## src/rtl/sync_fifo_flags.sv

```systemverilog
// Single-clock FIFO with occupancy count, programmable almost-full/almost-empty
// thresholds, sticky overflow/underflow flags and a selectable read mode
// (first-word-fall-through or registered one-cycle-latency read).
//
// Handshake: wr_en and rd_en are requests sampled at the rising edge. A write
// is taken only when ~full and a read only when ~empty; a refused request has
// no effect except setting the matching sticky error flag. dout_valid marks
// the cycles in which dout carries a real word.
module sync_fifo_flags #(
    parameter int DATA_WIDTH = 8,
    parameter int ADDR_WIDTH = 4,
    parameter int AF_THRESH  = (2 ** ADDR_WIDTH) - 2,
    parameter int AE_THRESH  = 2,
    parameter bit FWFT       = 1'b1
) (
    input  logic                  clk,
    input  logic                  rst,
    input  logic                  wr_en,
    input  logic [DATA_WIDTH-1:0] din,
    input  logic                  rd_en,
    output logic [DATA_WIDTH-1:0] dout,
    output logic                  dout_valid,
    output logic                  full,
    output logic                  empty,
    output logic                  almost_full,
    output logic                  almost_empty,
    output logic [ADDR_WIDTH:0]   count,
    output logic                  overflow,
    output logic                  underflow
);

    localparam int DEPTH = 2 ** ADDR_WIDTH;
    localparam logic [ADDR_WIDTH:0]   DEPTH_C = (ADDR_WIDTH + 1)'(DEPTH);
    localparam logic [ADDR_WIDTH:0]   AF_C    = (ADDR_WIDTH + 1)'(AF_THRESH);
    localparam logic [ADDR_WIDTH:0]   AE_C    = (ADDR_WIDTH + 1)'(AE_THRESH);
    localparam logic [ADDR_WIDTH:0]   CNT_ONE = (ADDR_WIDTH + 1)'(1);
    localparam logic [ADDR_WIDTH-1:0] PTR_ONE = ADDR_WIDTH'(1);

    logic [DATA_WIDTH-1:0] mem [DEPTH];
    logic [ADDR_WIDTH-1:0] wr_ptr;
    logic [ADDR_WIDTH-1:0] rd_ptr;
    logic                  wr_acc;
    logic                  rd_acc;

    // Flags come straight from the registered count; full/empty are told
    // apart only by count, so the pointers may wrap freely.
    assign full         = (count == DEPTH_C);
    assign empty        = (count == '0);
    assign almost_full  = (count >= AF_C);
    assign almost_empty = (count <= AE_C);

    assign wr_acc = wr_en & ~full;
    assign rd_acc = rd_en & ~empty;

    // Pointers, occupancy and sticky error flags.
    always_ff @(posedge clk) begin
        if (rst) begin
            wr_ptr    <= '0;
            rd_ptr    <= '0;
            count     <= '0;
            overflow  <= 1'b0;
            underflow <= 1'b0;
        end else begin
            if (wr_acc) begin
                wr_ptr <= wr_ptr + PTR_ONE;
            end
            if (rd_acc) begin
                rd_ptr <= rd_ptr + PTR_ONE;
            end
            case ({wr_acc, rd_acc})
                2'b10:   count <= count + CNT_ONE;
                2'b01:   count <= count - CNT_ONE;
                default: count <= count;
            endcase
            overflow  <= overflow  | (wr_en & full);
            underflow <= underflow | (rd_en & empty);
        end
    end

    // Storage array; contents deliberately survive reset.
    always_ff @(posedge clk) begin
        if (wr_acc && !rst) begin
            mem[wr_ptr] <= din;
        end
    end

    generate
        if (FWFT) begin : g_fwft
            // Head word is always presented; rd_en only advances past it.
            assign dout       = mem[rd_ptr];
            assign dout_valid = ~empty;
        end else begin : g_reg
            logic [DATA_WIDTH-1:0] dout_r;
            logic                  dout_valid_r;

            // Popped word is captured on the read edge and held until the next pop.
            always_ff @(posedge clk) begin
                if (rst) begin
                    dout_r       <= '0;
                    dout_valid_r <= 1'b0;
                end else begin
                    dout_valid_r <= rd_acc;
                    if (rd_acc) begin
                        dout_r <= mem[rd_ptr];
                    end
                end
            end

            assign dout       = dout_r;
            assign dout_valid = dout_valid_r;
        end
    endgenerate

endmodule

```

## config.mk

```make
export PLATFORM = asap7
export DESIGN_NAME = sync_fifo_flags
export DESIGN_NICKNAME = d
export VERILOG_FILES = /design/src/rtl/sync_fifo_flags.sv
export SDC_FILE = /design/constraint.sdc
export NUM_CORES = 1
export LEC_CHECK = 0
export BUFFER_PORTS_ARGS = -buffer_cell BUFx2_ASAP7_75t_R
export CELL_PAD_IN_SITES_DETAIL_PLACEMENT = 0
export CELL_PAD_IN_SITES_GLOBAL_PLACEMENT = 2
export CORE_MARGIN = 1
export CORE_UTILIZATION = 45
export CORNER = TC
export DETAILED_ROUTE_END_ITERATION = 7
export GPL_TIMING_DRIVEN = 0
export PLACE_DENSITY = 0.95
export SLEW_MARGIN = 20
export SYNTH_ARGS = -nofsm -noshare
export SYNTH_HDL_FRONTEND = slang
export SYNTH_SLANG_ARGS = --single-unit
```

## constraint.sdc

```tcl
# times in ps, capacitances in fF
create_clock -name clk -period 810 [get_ports clk]
set_input_delay 0 -clock clk [delete_from_list [all_inputs] [get_ports clk]]
set_output_delay 0 -clock clk [all_outputs]
set_load 2 [all_outputs]
```

==> summary.md, run 1 <==
| Metric | Value |
|---|---|
| Largest net degree at the start of global routing | `17` |
| CP arrival | `around 400 ps` |
| CTS max path bufs | `2` |
| Postcts setup bufs | `0` |
| Compound-gate portion of the synthesized area | `0.236` |
| Synth Net Count | `between 800 and 900` |
| Min Tclk post-route | `391 ps` |
| Depth of the most critical reg-to-reg path | `11` |
| Core Area | `231 µm²` |
| Area grow syn2layout | `13.0%` |
| HP Class | `in -> reg` |
| Ys async rst share | `0` |
| Vias in the first global route | `~6700` |
| Top cells by area, synth | `DFFHQNx1 40%, NAND2x1 9.4%, AO21x1 7.1%` |
| RR Startpoint | `count[0]` |
| Critical path endpoint | `dout[4]` |
| Simple-Gate Fraction of Synth Area | `0.238` |
| CP startpoint kind | `flop` |
| DRC viols | `0` |
| Most area-hungry cell type in the Yosys netlist | `DFFHQNx1` |
| IO buf count | `22` |
| Cell Pwr Density | `between 7000 and 8000 mW/mm²` |
| Reg2reg end | `count[3]` |
| Post-synthesis xor/xnor area fraction | `0.00620` |
| Top_reg_cell synth | `DFFHQNx1` |
| Fmax | `between 2 and 3 GHz` |
| Root buffer cell | `BUFx4` |
| RSZ-0062 raised after global routing | `false` |
| MaxCap Viol Count | `0` |
| Io pins | `32` |
| Post-CTS sizing | `0` |
| CTS tree | `done` |
| Syn_area_per_cell | `roughly 0.13 µm²` |
| Cell Area, Synth | `around 110 µm²` |
| Worst R2R Setup Slack | `around 420 ps` |
| Status | `completed` |
| Final slew viol count | `0` |
| Die area | `approximately 300 µm²` |
| Fin. Hold Viols | `0` |
| Sequential-to-total area share from yosys stat | `0.405` |
| Clock tree sinks | `approximately 150` |
| Vias after detailed routing | `7405` |
| Routability cong. | `between 0.5 and 0.6` |
| DRT iter0 DRCs | `approximately 170` |
| Total GRT Usage | `0.0973` |
| CTS H-Tree Depth | `4` |
| Drt wl/cell | `~2.3 µm` |
| Post-Route WL | `around 2.4 mm` |
| Die width | `about 17 µm` |
| Finish-stage setup viols | `0` |
| Combinational family with the most area after synthesis | `simple AND/OR/NAND/NOR gates` |
| Row count | `56` |
| Min-Delay Path Depth | `6` |
| Post-DP HPWL | `about 1.6 mm` |
| TritonRoute pass-1 iters | `4` |
| Most frequent cells in the layout | `147 x DFFHQNx1, 114 x NAND2x1, 104 x BUFx2, 86 x AO21x1, 76 x INVx1` |
| Ratio of cells with drive above 1 in the final layout | `0.350` |
| Critical path class | `reg -> out` |
| Seq cells post-synth | `147` |
| N_diodes | `0` |
| Fin nets | `slightly above 900` |
| Fin Setup TNS | `0 ps` |
| Core Util, Final | `0.518` |
| Skew-Pair Late Insertion Delay | `around 86 ps` |
| Tcrit/Tclk final | `0.483` |
| Critical path fanouts, max | `10` |
| Post-synth cell types | `34` |
| Yosys warns | `1` |
| Most common cell after layout, fill and taps aside | `DFFHQNx1` |
| Initial Util | `0.458` |
| Synthesized instance count | `between 800 and 900` |
| Area share of the largest cell type after synthesis | `0.405` |
| Tightest Pin Transition | `about 67 ps` |
| CTS Buf Count | `17` |
| P_leak | `~120 nW` |
| CP required | `just over 800 ps` |
| DR vias/cell | `7.15` |
| Slew HR | `0.792` |
| Adder-Cell Fraction of Synth Area | `0.00386` |
| Crit path capture type | `primary output` |
| Die H | `17.3 µm` |
| Clock slew at reported path FFs | `16 ps` |
| Final ANT Viol Nets | `0` |
| Maximum vdd ir drop | `roughly 3 mV` |
| GRT overflow | `0` |
| First-pass GRT wire length | `approximately 3.6 mm` |
| Clock skew | `roughly 5.2 ps` |
[state kept, by name, indices dropped and copies added (netlist names), named ones only]
| name | cells |
|---|---|
| overflow | 1 |
| rd_ptr | 4 |
| underflow | 1 |
| mem | 128 |
| wr_ptr | 4 |
| count | 5 |
[logic make-up after synthesis]
logic type	after synthesis
AOI/OAI and AO/OA	242
xor gates and xnor gates	4
buffers and inverters	157
adders and majority gates	2
and+or+nand+nor	275
DFF	147
[what timing repair did]
action | 4_1_cts | 5_1_grt
endpoints found under the setup margin | 0 | 0
endpoints found under the hold margin | 116 | 0
hold buffers | 43 | 0
[metrics by stage]
step	instance area, µm²	setup slack (ps)	cells	hold slack, ps	power, mW
final	120	419	1035	3.73	0.846
after global routing	120	409	1035	4.92	0.869
after CTS	120	421	1035	2.91	0.846
after detailed placement	111	421	961	19.0	0.620
after global placement	111	422	961	18.8	0.619
after floorplan	106	435	827	15.0	0.564
[synthesized netlist by cell type, types with 3 or more instances]
master    count
AND2x2        8
AND3x1       23
AND4x1        9
AO21x1       86
AO21x2        7
AOI21x1       3
BUFx12f       6
BUFx2        38
BUFx3        18
BUFx4f        5
BUFx6f       12
DFFHQNx1    147
INVx1        76
NAND2x1     114
NAND2x2      10
NOR2x1       66
OA211x2      60
OA21x2       42
OAI21x1      43
OR2x2        10
OR3x1        25
OR4x1         4
[power breakdown]
part           total, mW  switching [mW]  internal, mW  leakage (nW)
Sequential         0.314          0.0316         0.283          32.2
Combinational      0.305           0.145         0.160          78.0
Clock              0.227          0.0900         0.137          8.51
[worst max-delay path, stage by stage, from the launching register on]
cell      delay (ps)
DFFHQNx1          68
BUFx2             47
BUFx2             43
OA211x2           44
OR3x1             33
AND3x1            20
AO21x1            25
BUFx2             23
[how the worst min path moves through the flow]
stage / end / slack [ps] / startpoint
floorplan: count[4] / 15 / rst
global placement: count[4] / 19 / rst
detailed placement: count[4] / 19 / rst
CTS: rd_ptr[1] / 3 / rst
global route: rd_ptr[1] / 5 / rst
finish: rd_ptr[0] / 4 / rd_en
[final cells by class]
| type | count | area, µm² |
|---|---|---|
| Inverter | 78 | 3.46 |
| Multi-Input combinational cell | 523 | 51.3 |
| Clock buffer | 23 | 5.07 |
| Sequential cell | 147 | 42.9 |
| Clock inverter | 8 | 0.700 |
| Fill cell | 1203 | 111 |
| Timing Repair Buffer | 65 | 4.74 |
| Tap cell | 112 | 3.27 |
| Buffer | 79 | 8.25 |
[layer usage]
layer | wire length (µm) | track usage
M2 | 973 | 0.236
M5 | 29 | 0.0156
M6 | 0 | 0
M3 | 1170 | 0.200
M4 | 198 | 0.0205
M7 | 0 | 0
Note: power is estimated with default switching activity, not from simulation.
==> inputs of run 2 (changes only) <==
- CORE_UTILIZATION: 45 -> 37
- PLACE_DENSITY: 0.95 -> 0.87
- clock period: 810 -> 331 ps (I/O delays scaled with it)
==> run 2 against run 1 <==
Effect of this change: the run now ends with setup timing unresolved; non-clock buffer count up 25; flip-flop and latch count unchanged; worst setup slack got worse by 440 ps; register-to-register slack lost 450 ps; die area increased by 19%; sequential power grew 140%; cell count is 3.6% higher; critical endpoint is now count[3].
==> summary.md, run 2 (same netlist as run 1, synthesis figures left out) <==
| Metric | Value |
|---|---|
| Status | `complete, but fails checks (was completed)` |
| Failing checks | `setup timing` |
| Total GRT Usage | `0.0803 (was 0.0973)` |
| Crit path capture type | `flop (was primary output)` |
| CP required | `406 ps (was 810 ps)` |
| Finish-stage setup viols | `9 (was 0)` |
| N_diodes | `0 (unchanged)` |
| Core Area | `282 µm² (was 231 µm²)` |
| Storage cell area | `42.9 µm² (unchanged)` |
| M3 wire len | `1.19 mm (was 1.17 mm)` |
| CP arrival | `429 ps (was 391 ps)` |
| RSZ-0062 raised after global routing | `true (was false)` |
| Multi-input logic area | `51.4 µm² (was 51.3 µm²)` |
| RR Startpoint | `count[3] (was count[0])` |
| Tightest Pin Transition | `66.1 ps (was 66.6 ps)` |
| Fillcell total | `1432 (was 1203)` |
| Vias in the first global route | `6855 (was 6695)` |
| Critical Path Start | `count[3]` |
| Post-Route WL | `2.39 mm (was 2.38 mm)` |
| HP Class | `in -> reg (unchanged)` |
| Power, Total | `2.20 mW (was 0.846 mW)` |
| Peak per-stage delay on the critical path | `54 ps (was 68 ps)` |
| Skew-Pair Late Insertion Delay | `85 ps (was 86 ps)` |
| Tcrit/Tclk final | `1.07` |
| P_leak | `130 nW (was 119 nW)` |
| Depth of the most critical reg-to-reg path | `12 (was 11)` |
| Most common cell after layout, fill and taps aside | `DFFHQNx1 (unchanged)` |
| DRC viols | `0 (unchanged)` |
| Fin area | `125 µm² (was 120 µm²)` |
| Worst hold start | `rd_en (unchanged)` |
| Initial Util | `0.375 (was 0.458)` |
| Min Tclk post-route | `353 ps` |
| Clock tree sinks | `147 (unchanged)` |
| Root buffer cell | `BUFx4 (unchanged)` |
| DR vias/cell | `6.92 (was 7.15)` |
| CTS tree | `done (unchanged)` |
| Cell Pwr Density | `17600 mW/mm² (was 7070 mW/mm²)` |
| Reg2reg end | `count[3] (unchanged)` |
| CTS max path bufs | `2 (unchanged)` |
| Io pins | `32 (unchanged)` |
| Routability cong. | `0.569 (was 0.565)` |
| Maximum vdd ir drop | `5.18 mV (was 2.99 mV)` |
| Final ANT Viol Nets | `0 (unchanged)` |
| DP Area | `111 µm² (about the same)` |
| Worst R2R Setup Slack | `-22 ps (was 425 ps)` |
| Worst slack at placement | `-53.0 ps (was 421 ps)` |
| Crit path buffers/inverters | `4 (was 3)` |
| First-pass GRT wire length | `3.59 mm (was 3.61 mm)` |
| Final slew viol count | `0 (unchanged)` |
| Worst path depth | `12 (was 7)` |
| Fmax | `2.83 GHz` |
| Largest net degree at the start of global routing | `17 (unchanged)` |
| MaxCap Viol Count | `0 (unchanged)` |
| IO buf count | `22 (unchanged)` |
| Final hold slack | `3.10 ps (was 3.73 ps)` |
| CP top delay family | `simple AND/OR/NAND/NOR gates (was buffers and inverters)` |
| Post-DP HPWL | `1.64 mm (about the same)` |
| TritonRoute pass-1 iters | `4 (unchanged)` |
| DRT iter0 DRCs | `131 (was 167)` |
| Max reg flops | `128 (unchanged)` |
| CP max stage cell | `DFFHQNx1 (unchanged)` |
| Ratio of cells with drive above 1 in the final layout | `0.371 (was 0.350)` |
| M2 WL | `1.04 mm (was 973 µm)` |
| Final worst setup slack | `-22.4 ps (was 419 ps)` |
| Clock slew at reported path FFs | `16 ps (about the same)` |
| Vias after detailed routing | `7414 (was 7405)` |
| Fin. Hold Viols | `0 (unchanged)` |
| Largest registers | `mem (128), count (5) (unchanged)` |
| Die width | `18.9 µm (was 17.3 µm)` |
| Critical path fanouts, max | `4 (was 10)` |
| Reg with most FFs | `mem (unchanged)` |
| Die H | `18.9 µm (was 17.3 µm)` |
| CP startpoint kind | `flop (unchanged)` |
| M4 wire len | `138 µm (was 198 µm)` |
| Row count | `62 (was 56)` |
| Most frequent cells in the layout | `147 x DFFHQNx1, 114 x NAND2x1, 86 x AO21x1, 77 x BUFx2, 72 x INVx1 (was 147 x DFFHQNx1, 114 x NAND2x1, 104 x BUFx2, 86 x AO21x1, 76 x INVx1)` |
| Clock skew | `5.38 ps (was 5.19 ps)` |
| Drt wl/cell | `2.23 µm (was 2.30 µm)` |
| Hold EP | `count[4] (was rd_ptr[0])` |
| CTS Buf Count | `17 (unchanged)` |
| CP Cell Sequence | `BUFx6f, AND5x2, INVx3, AND2x4, FAx1, INVx1, FAx1, INVx1, AND3x1, OR3x1, AOI21x1, OA21x2 (was BUFx2, BUFx2, OA211x2, OR3x1, AND3x1, AO21x1, BUFx2)` |
| GRT overflow | `0 (unchanged)` |
| Die area | `358 µm² (was 301 µm²)` |
| CTS H-Tree Depth | `4 (unchanged)` |
| Min-Delay Path Depth | `6 (unchanged)` |
| Area grow syn2layout | `18.2% (was 13.0%)` |
| Critical path class | `reg -> reg (was reg -> out)` |
| Slew HR | `0.794 (was 0.792)` |
| Fin nets | `950 (was 925)` |
-- run 2: worst max path at each step --
stage / to
6_report: count[3]
3_5_place_dp: count[3]
3_3_place_gp: count[3]
5_1_grt: count[3]
4_1_cts: count[3]
2_1_floorplan: count[3]
-- run 2: per-stage QoR --
stage	utilization	cells	setup TNS (ps)
floorplan	-	827	-33.3
global placement	0.394	973	-59.7
detailed placement	0.394	973	-59.0
CTS	0.436	1064	-136
global route	0.444	1072	-248
finish	0.444	1072	-133
-- run 2: routing by layer --
layer  up-vias  GRT usage  share of wire
M6           0          0              0
M5           0     0.0157          0.014
M7           -          0              0
M4          29     0.0171          0.058
M2        4170      0.190           0.43
M1        2932          -              -
M3         283      0.166           0.49
-- run 2: worst reg2reg max path: stages (launching register included) --
cell and delay [ps]:
DFFHQNx1 54, BUFx6f 21, AND5x2 45, INVx3 10
AND2x4 21, FAx1 26, INVx1 22, FAx1 37
INVx1 19, AND3x1 20, OR3x1 33, AOI21x1 14
OA21x2 22
-- run 2: final cells by class --
| cell class | count | share of cell area |
|---|---|---|
| inverters | 78 | 0.0285 |
| flip-flops and latches | 147 | 0.342 |
| clock buffers | 23 | 0.0394 |
| well taps | 124 | 0.0289 |
| plain buffers | 79 | 0.0818 |
| clock inverters | 8 | 0.00571 |
| repair buffers | 90 | 0.0627 |
| multi-input cells | 523 | 0.411 |
-- run 2: repair_timing --
action                                 in CTS  in global routing
setup buffers                              16                  3
setup endpoints to repair                  10                 11
endpoints found under the hold margin     145                  0
cloned                                      1                  5
hold buffers                               43                  0
pin swaps                                  18                 12
gates resized for setup                    56                 32
-- run 2: report_power, final --
group          internal [mW]  switching [mW]  total (mW)  leakage (nW)
Sequential             0.692          0.0741       0.766          32.2
Combinational          0.504           0.384       0.888          89.7
Clock                  0.324           0.221       0.544          8.30
Total                   1.52           0.678        2.20           130
==> inputs of run 3 (changes only) <==
- CORE_UTILIZATION: 37 -> 34
- PLACE_DENSITY: 0.87 -> 0.82
==> run 3 against run 2 <==
Effect of this change: the run still ends with setup timing unresolved; design area barely moved; flip-flop and latch count did not move; worst setup slack got worse by 3.1 ps; fmax fell by 0.88%; sequential power barely moved; register-to-register slack got worse by 3 ps; critical path type unchanged.
==> summary.md, run 3 (same netlist as run 1, synthesis figures left out) <==
| Metric | Value |
|---|---|
| Status | `complete, but fails checks (unchanged)` |
| Failing checks | `setup timing (unchanged)` |
| P_leak | `130 nW (about the same)` |
| Core Area | `309 µm² (was 282 µm²)` |
| Most frequent cells in the layout | `147 x DFFHQNx1, 114 x NAND2x1, 86 x AO21x1, 77 x BUFx2, 73 x INVx1 (was 147 x DFFHQNx1, 114 x NAND2x1, 86 x AO21x1, 77 x BUFx2, 72 x INVx1)` |
| Largest net degree at the start of global routing | `17 (unchanged)` |
| Fmax | `2.80 GHz (was 2.83 GHz)` |
| Final non-filler cell total | `1078 (was 1072)` |
| Slew HR | `0.792 (was 0.794)` |
| Final slew viol count | `0 (unchanged)` |
| Fin Setup TNS | `-132 ps (was -133 ps)` |
| Total GRT Usage | `0.0778 (was 0.0803)` |
| Clock tree sinks | `147 (unchanged)` |
| Cell Pwr Density | `17500 mW/mm² (was 17600 mW/mm²)` |
| Cell Count Post-Placement | `979 (was 973)` |
| Critical path class | `reg -> reg (unchanged)` |
| DRC viols | `0 (unchanged)` |
| MaxCap Viol Count | `0 (unchanged)` |
| Largest registers | `mem (128), count (5) (unchanged)` |
| Most common cell after layout, fill and taps aside | `DFFHQNx1 (unchanged)` |
| Vias in the first global route | `6709 (was 6855)` |
| GRT overflow | `0 (unchanged)` |
| CP arrival | `427 ps (was 429 ps)` |
| Io pins | `32 (unchanged)` |
| Die width | `19.6 µm (was 18.9 µm)` |
| N_diodes | `0 (unchanged)` |
| CP startpoint kind | `flop (unchanged)` |
| TritonRoute pass-1 iters | `3 (was 4)` |
| Tightest Pin Transition | `66.4 ps (was 66.1 ps)` |
| Die area | `386 µm² (was 358 µm²)` |
| IO buf count | `22 (unchanged)` |
| M3 wire len | `1.19 mm (about the same)` |
| DR vias/cell | `6.87 (was 6.92)` |
| Clock skew | `4.78 ps (was 5.38 ps)` |
| M4 wire len | `152 µm (was 138 µm)` |
| Clock slew at reported path FFs | `16 ps (about the same)` |
| Root buffer cell | `BUFx4 (unchanged)` |
| Area grow syn2layout | `18.2% (about the same)` |
| Critical path fanouts, max | `3 (was 4)` |
| Fin. Hold Viols | `0 (unchanged)` |
| Max reg flops | `128 (unchanged)` |
| Initial Util | `0.343 (was 0.375)` |
| Ratio of cells with drive above 1 in the final layout | `0.370 (was 0.371)` |
| Final hold slack | `6.98 ps (was 3.10 ps)` |
| Drt wl/cell | `2.26 µm (was 2.23 µm)` |
| CP required | `402 ps (was 406 ps)` |
| Post-Route WL | `2.44 mm (was 2.39 mm)` |
| RSZ-0062 raised after global routing | `true (unchanged)` |
| CTS tree | `done (unchanged)` |
| M2 WL | `1.08 mm (was 1.04 mm)` |
| First-pass GRT wire length | `3.66 mm (was 3.59 mm)` |
| Min Tclk post-route | `357 ps (was 353 ps)` |
| Post-DP HPWL | `1.68 mm (was 1.64 mm)` |
| Row count | `65 (was 62)` |
| Skew-Pair Late Insertion Delay | `85 ps (about the same)` |
| CTS Buf Count | `17 (unchanged)` |
| Fin nets | `949 (was 950)` |
| CTS H-Tree Depth | `4 (unchanged)` |
| Max Used Layer | `M5 (unchanged)` |
| Finish-stage setup viols | `9 (unchanged)` |
| Final ANT Viol Nets | `0 (unchanged)` |
| Die H | `19.6 µm (was 18.9 µm)` |
| Vias after detailed routing | `7411 (was 7414)` |
| Routability cong. | `0.550 (was 0.569)` |
| Maximum vdd ir drop | `4.79 mV (was 5.18 mV)` |
| Reg with most FFs | `mem (unchanged)` |
| Tcrit/Tclk final | `1.08 (was 1.07)` |
| CTS max path bufs | `2 (unchanged)` |
| Worst slack at placement | `-56.9 ps (was -53.0 ps)` |
| HP Class | `in -> reg (unchanged)` |
| Fillcell total | `1481 (was 1432)` |
| Crit path capture type | `flop (unchanged)` |
| DRT iter0 DRCs | `175 (was 131)` |
| Final worst setup slack | `-25.5 ps (was -22.4 ps)` |
-- run 3: cell types whose count changed in the layout (fill, tap and decap cells not counted), moves of 2 or more --
| cell | delta |
|---|---|
| BUFx4f | +7 |
| BUFx12f | -3 |
| BUFx3 | -3 |
| INVx3 | -3 |
| INVx6 | +3 |
| BUFx6f | -2 |
-- run 3: final timing paths --
path	from	to	slack [ps]	cells after the start
worst max-delay path	count[1]	count[3]	-26	11
worst min-delay path	rd_en	count[3]	7	6
worst max register to register	count[1]	count[3]	-26	11
worst min register to register	mem[15][4]	mem[15][4]	51	1
-- run 3: final cells by class --
| class | instances | area (µm²) | area share |
|---|---|---|---|
| multi-input cells | 523 | 51.4 | 0.410 |
| flip-flops and latches | 147 | 42.9 | 0.342 |
| plain buffers | 78 | 10.0 | 0.0802 |
| repair buffers | 90 | 7.46 | 0.0596 |
| clock buffers | 23 | 4.97 | 0.0397 |
| well taps | 130 | 3.79 | 0.0303 |
| inverters | 78 | 3.56 | 0.0284 |
| clock inverters | 9 | 1.14 | 0.00908 |
-- run 3: metrics by stage --
step	utilization	power, mW	cell area, µm²
2_1_floorplan	-	1.38	106
3_3_place_gp	0.361	1.52	111
3_5_place_dp	0.361	1.52	111
4_1_cts	0.400	2.17	124
5_1_grt	0.405	2.26	125
6_report	0.405	2.19	125
-- run 3: worst max-delay path, stage by stage (launching register included) --
cell,delay [ps]
DFFHQNx1,64
AND4x2,42
OA21x2,27
AND2x4,22
FAx1,22
INVx1,23
FAx1,30
INVx1,19
AND3x1,26
OR3x1,21
AND3x1,26
OA21x2,21
-- run 3: report_power, final --
group / switching [mW] / internal [mW]
combinational: 0.377 / 0.485
clock: 0.234 / 0.331
sequential: 0.0755 / 0.691
-- run 3: timing repair --
item / CTS / global route
pin swaps: 11 / 16
setup buffers: 15 / 6
hold buffers: 43 / 0
gates resized for setup: 56 / 23
gates cloned: 2 / 2
hold endpoints to repair: 144 / 0
setup endpoints to repair: 10 / 13
-- run 3: metal layers --
layer | global-route usage | vias up
M7 | 0 | -
M6 | 0 | 0
M5 | 0.0111 | 0
M4 | 0.0208 | 29
M3 | 0.156 | 301
M2 | 0.188 | 4150
M1 | - | 2931
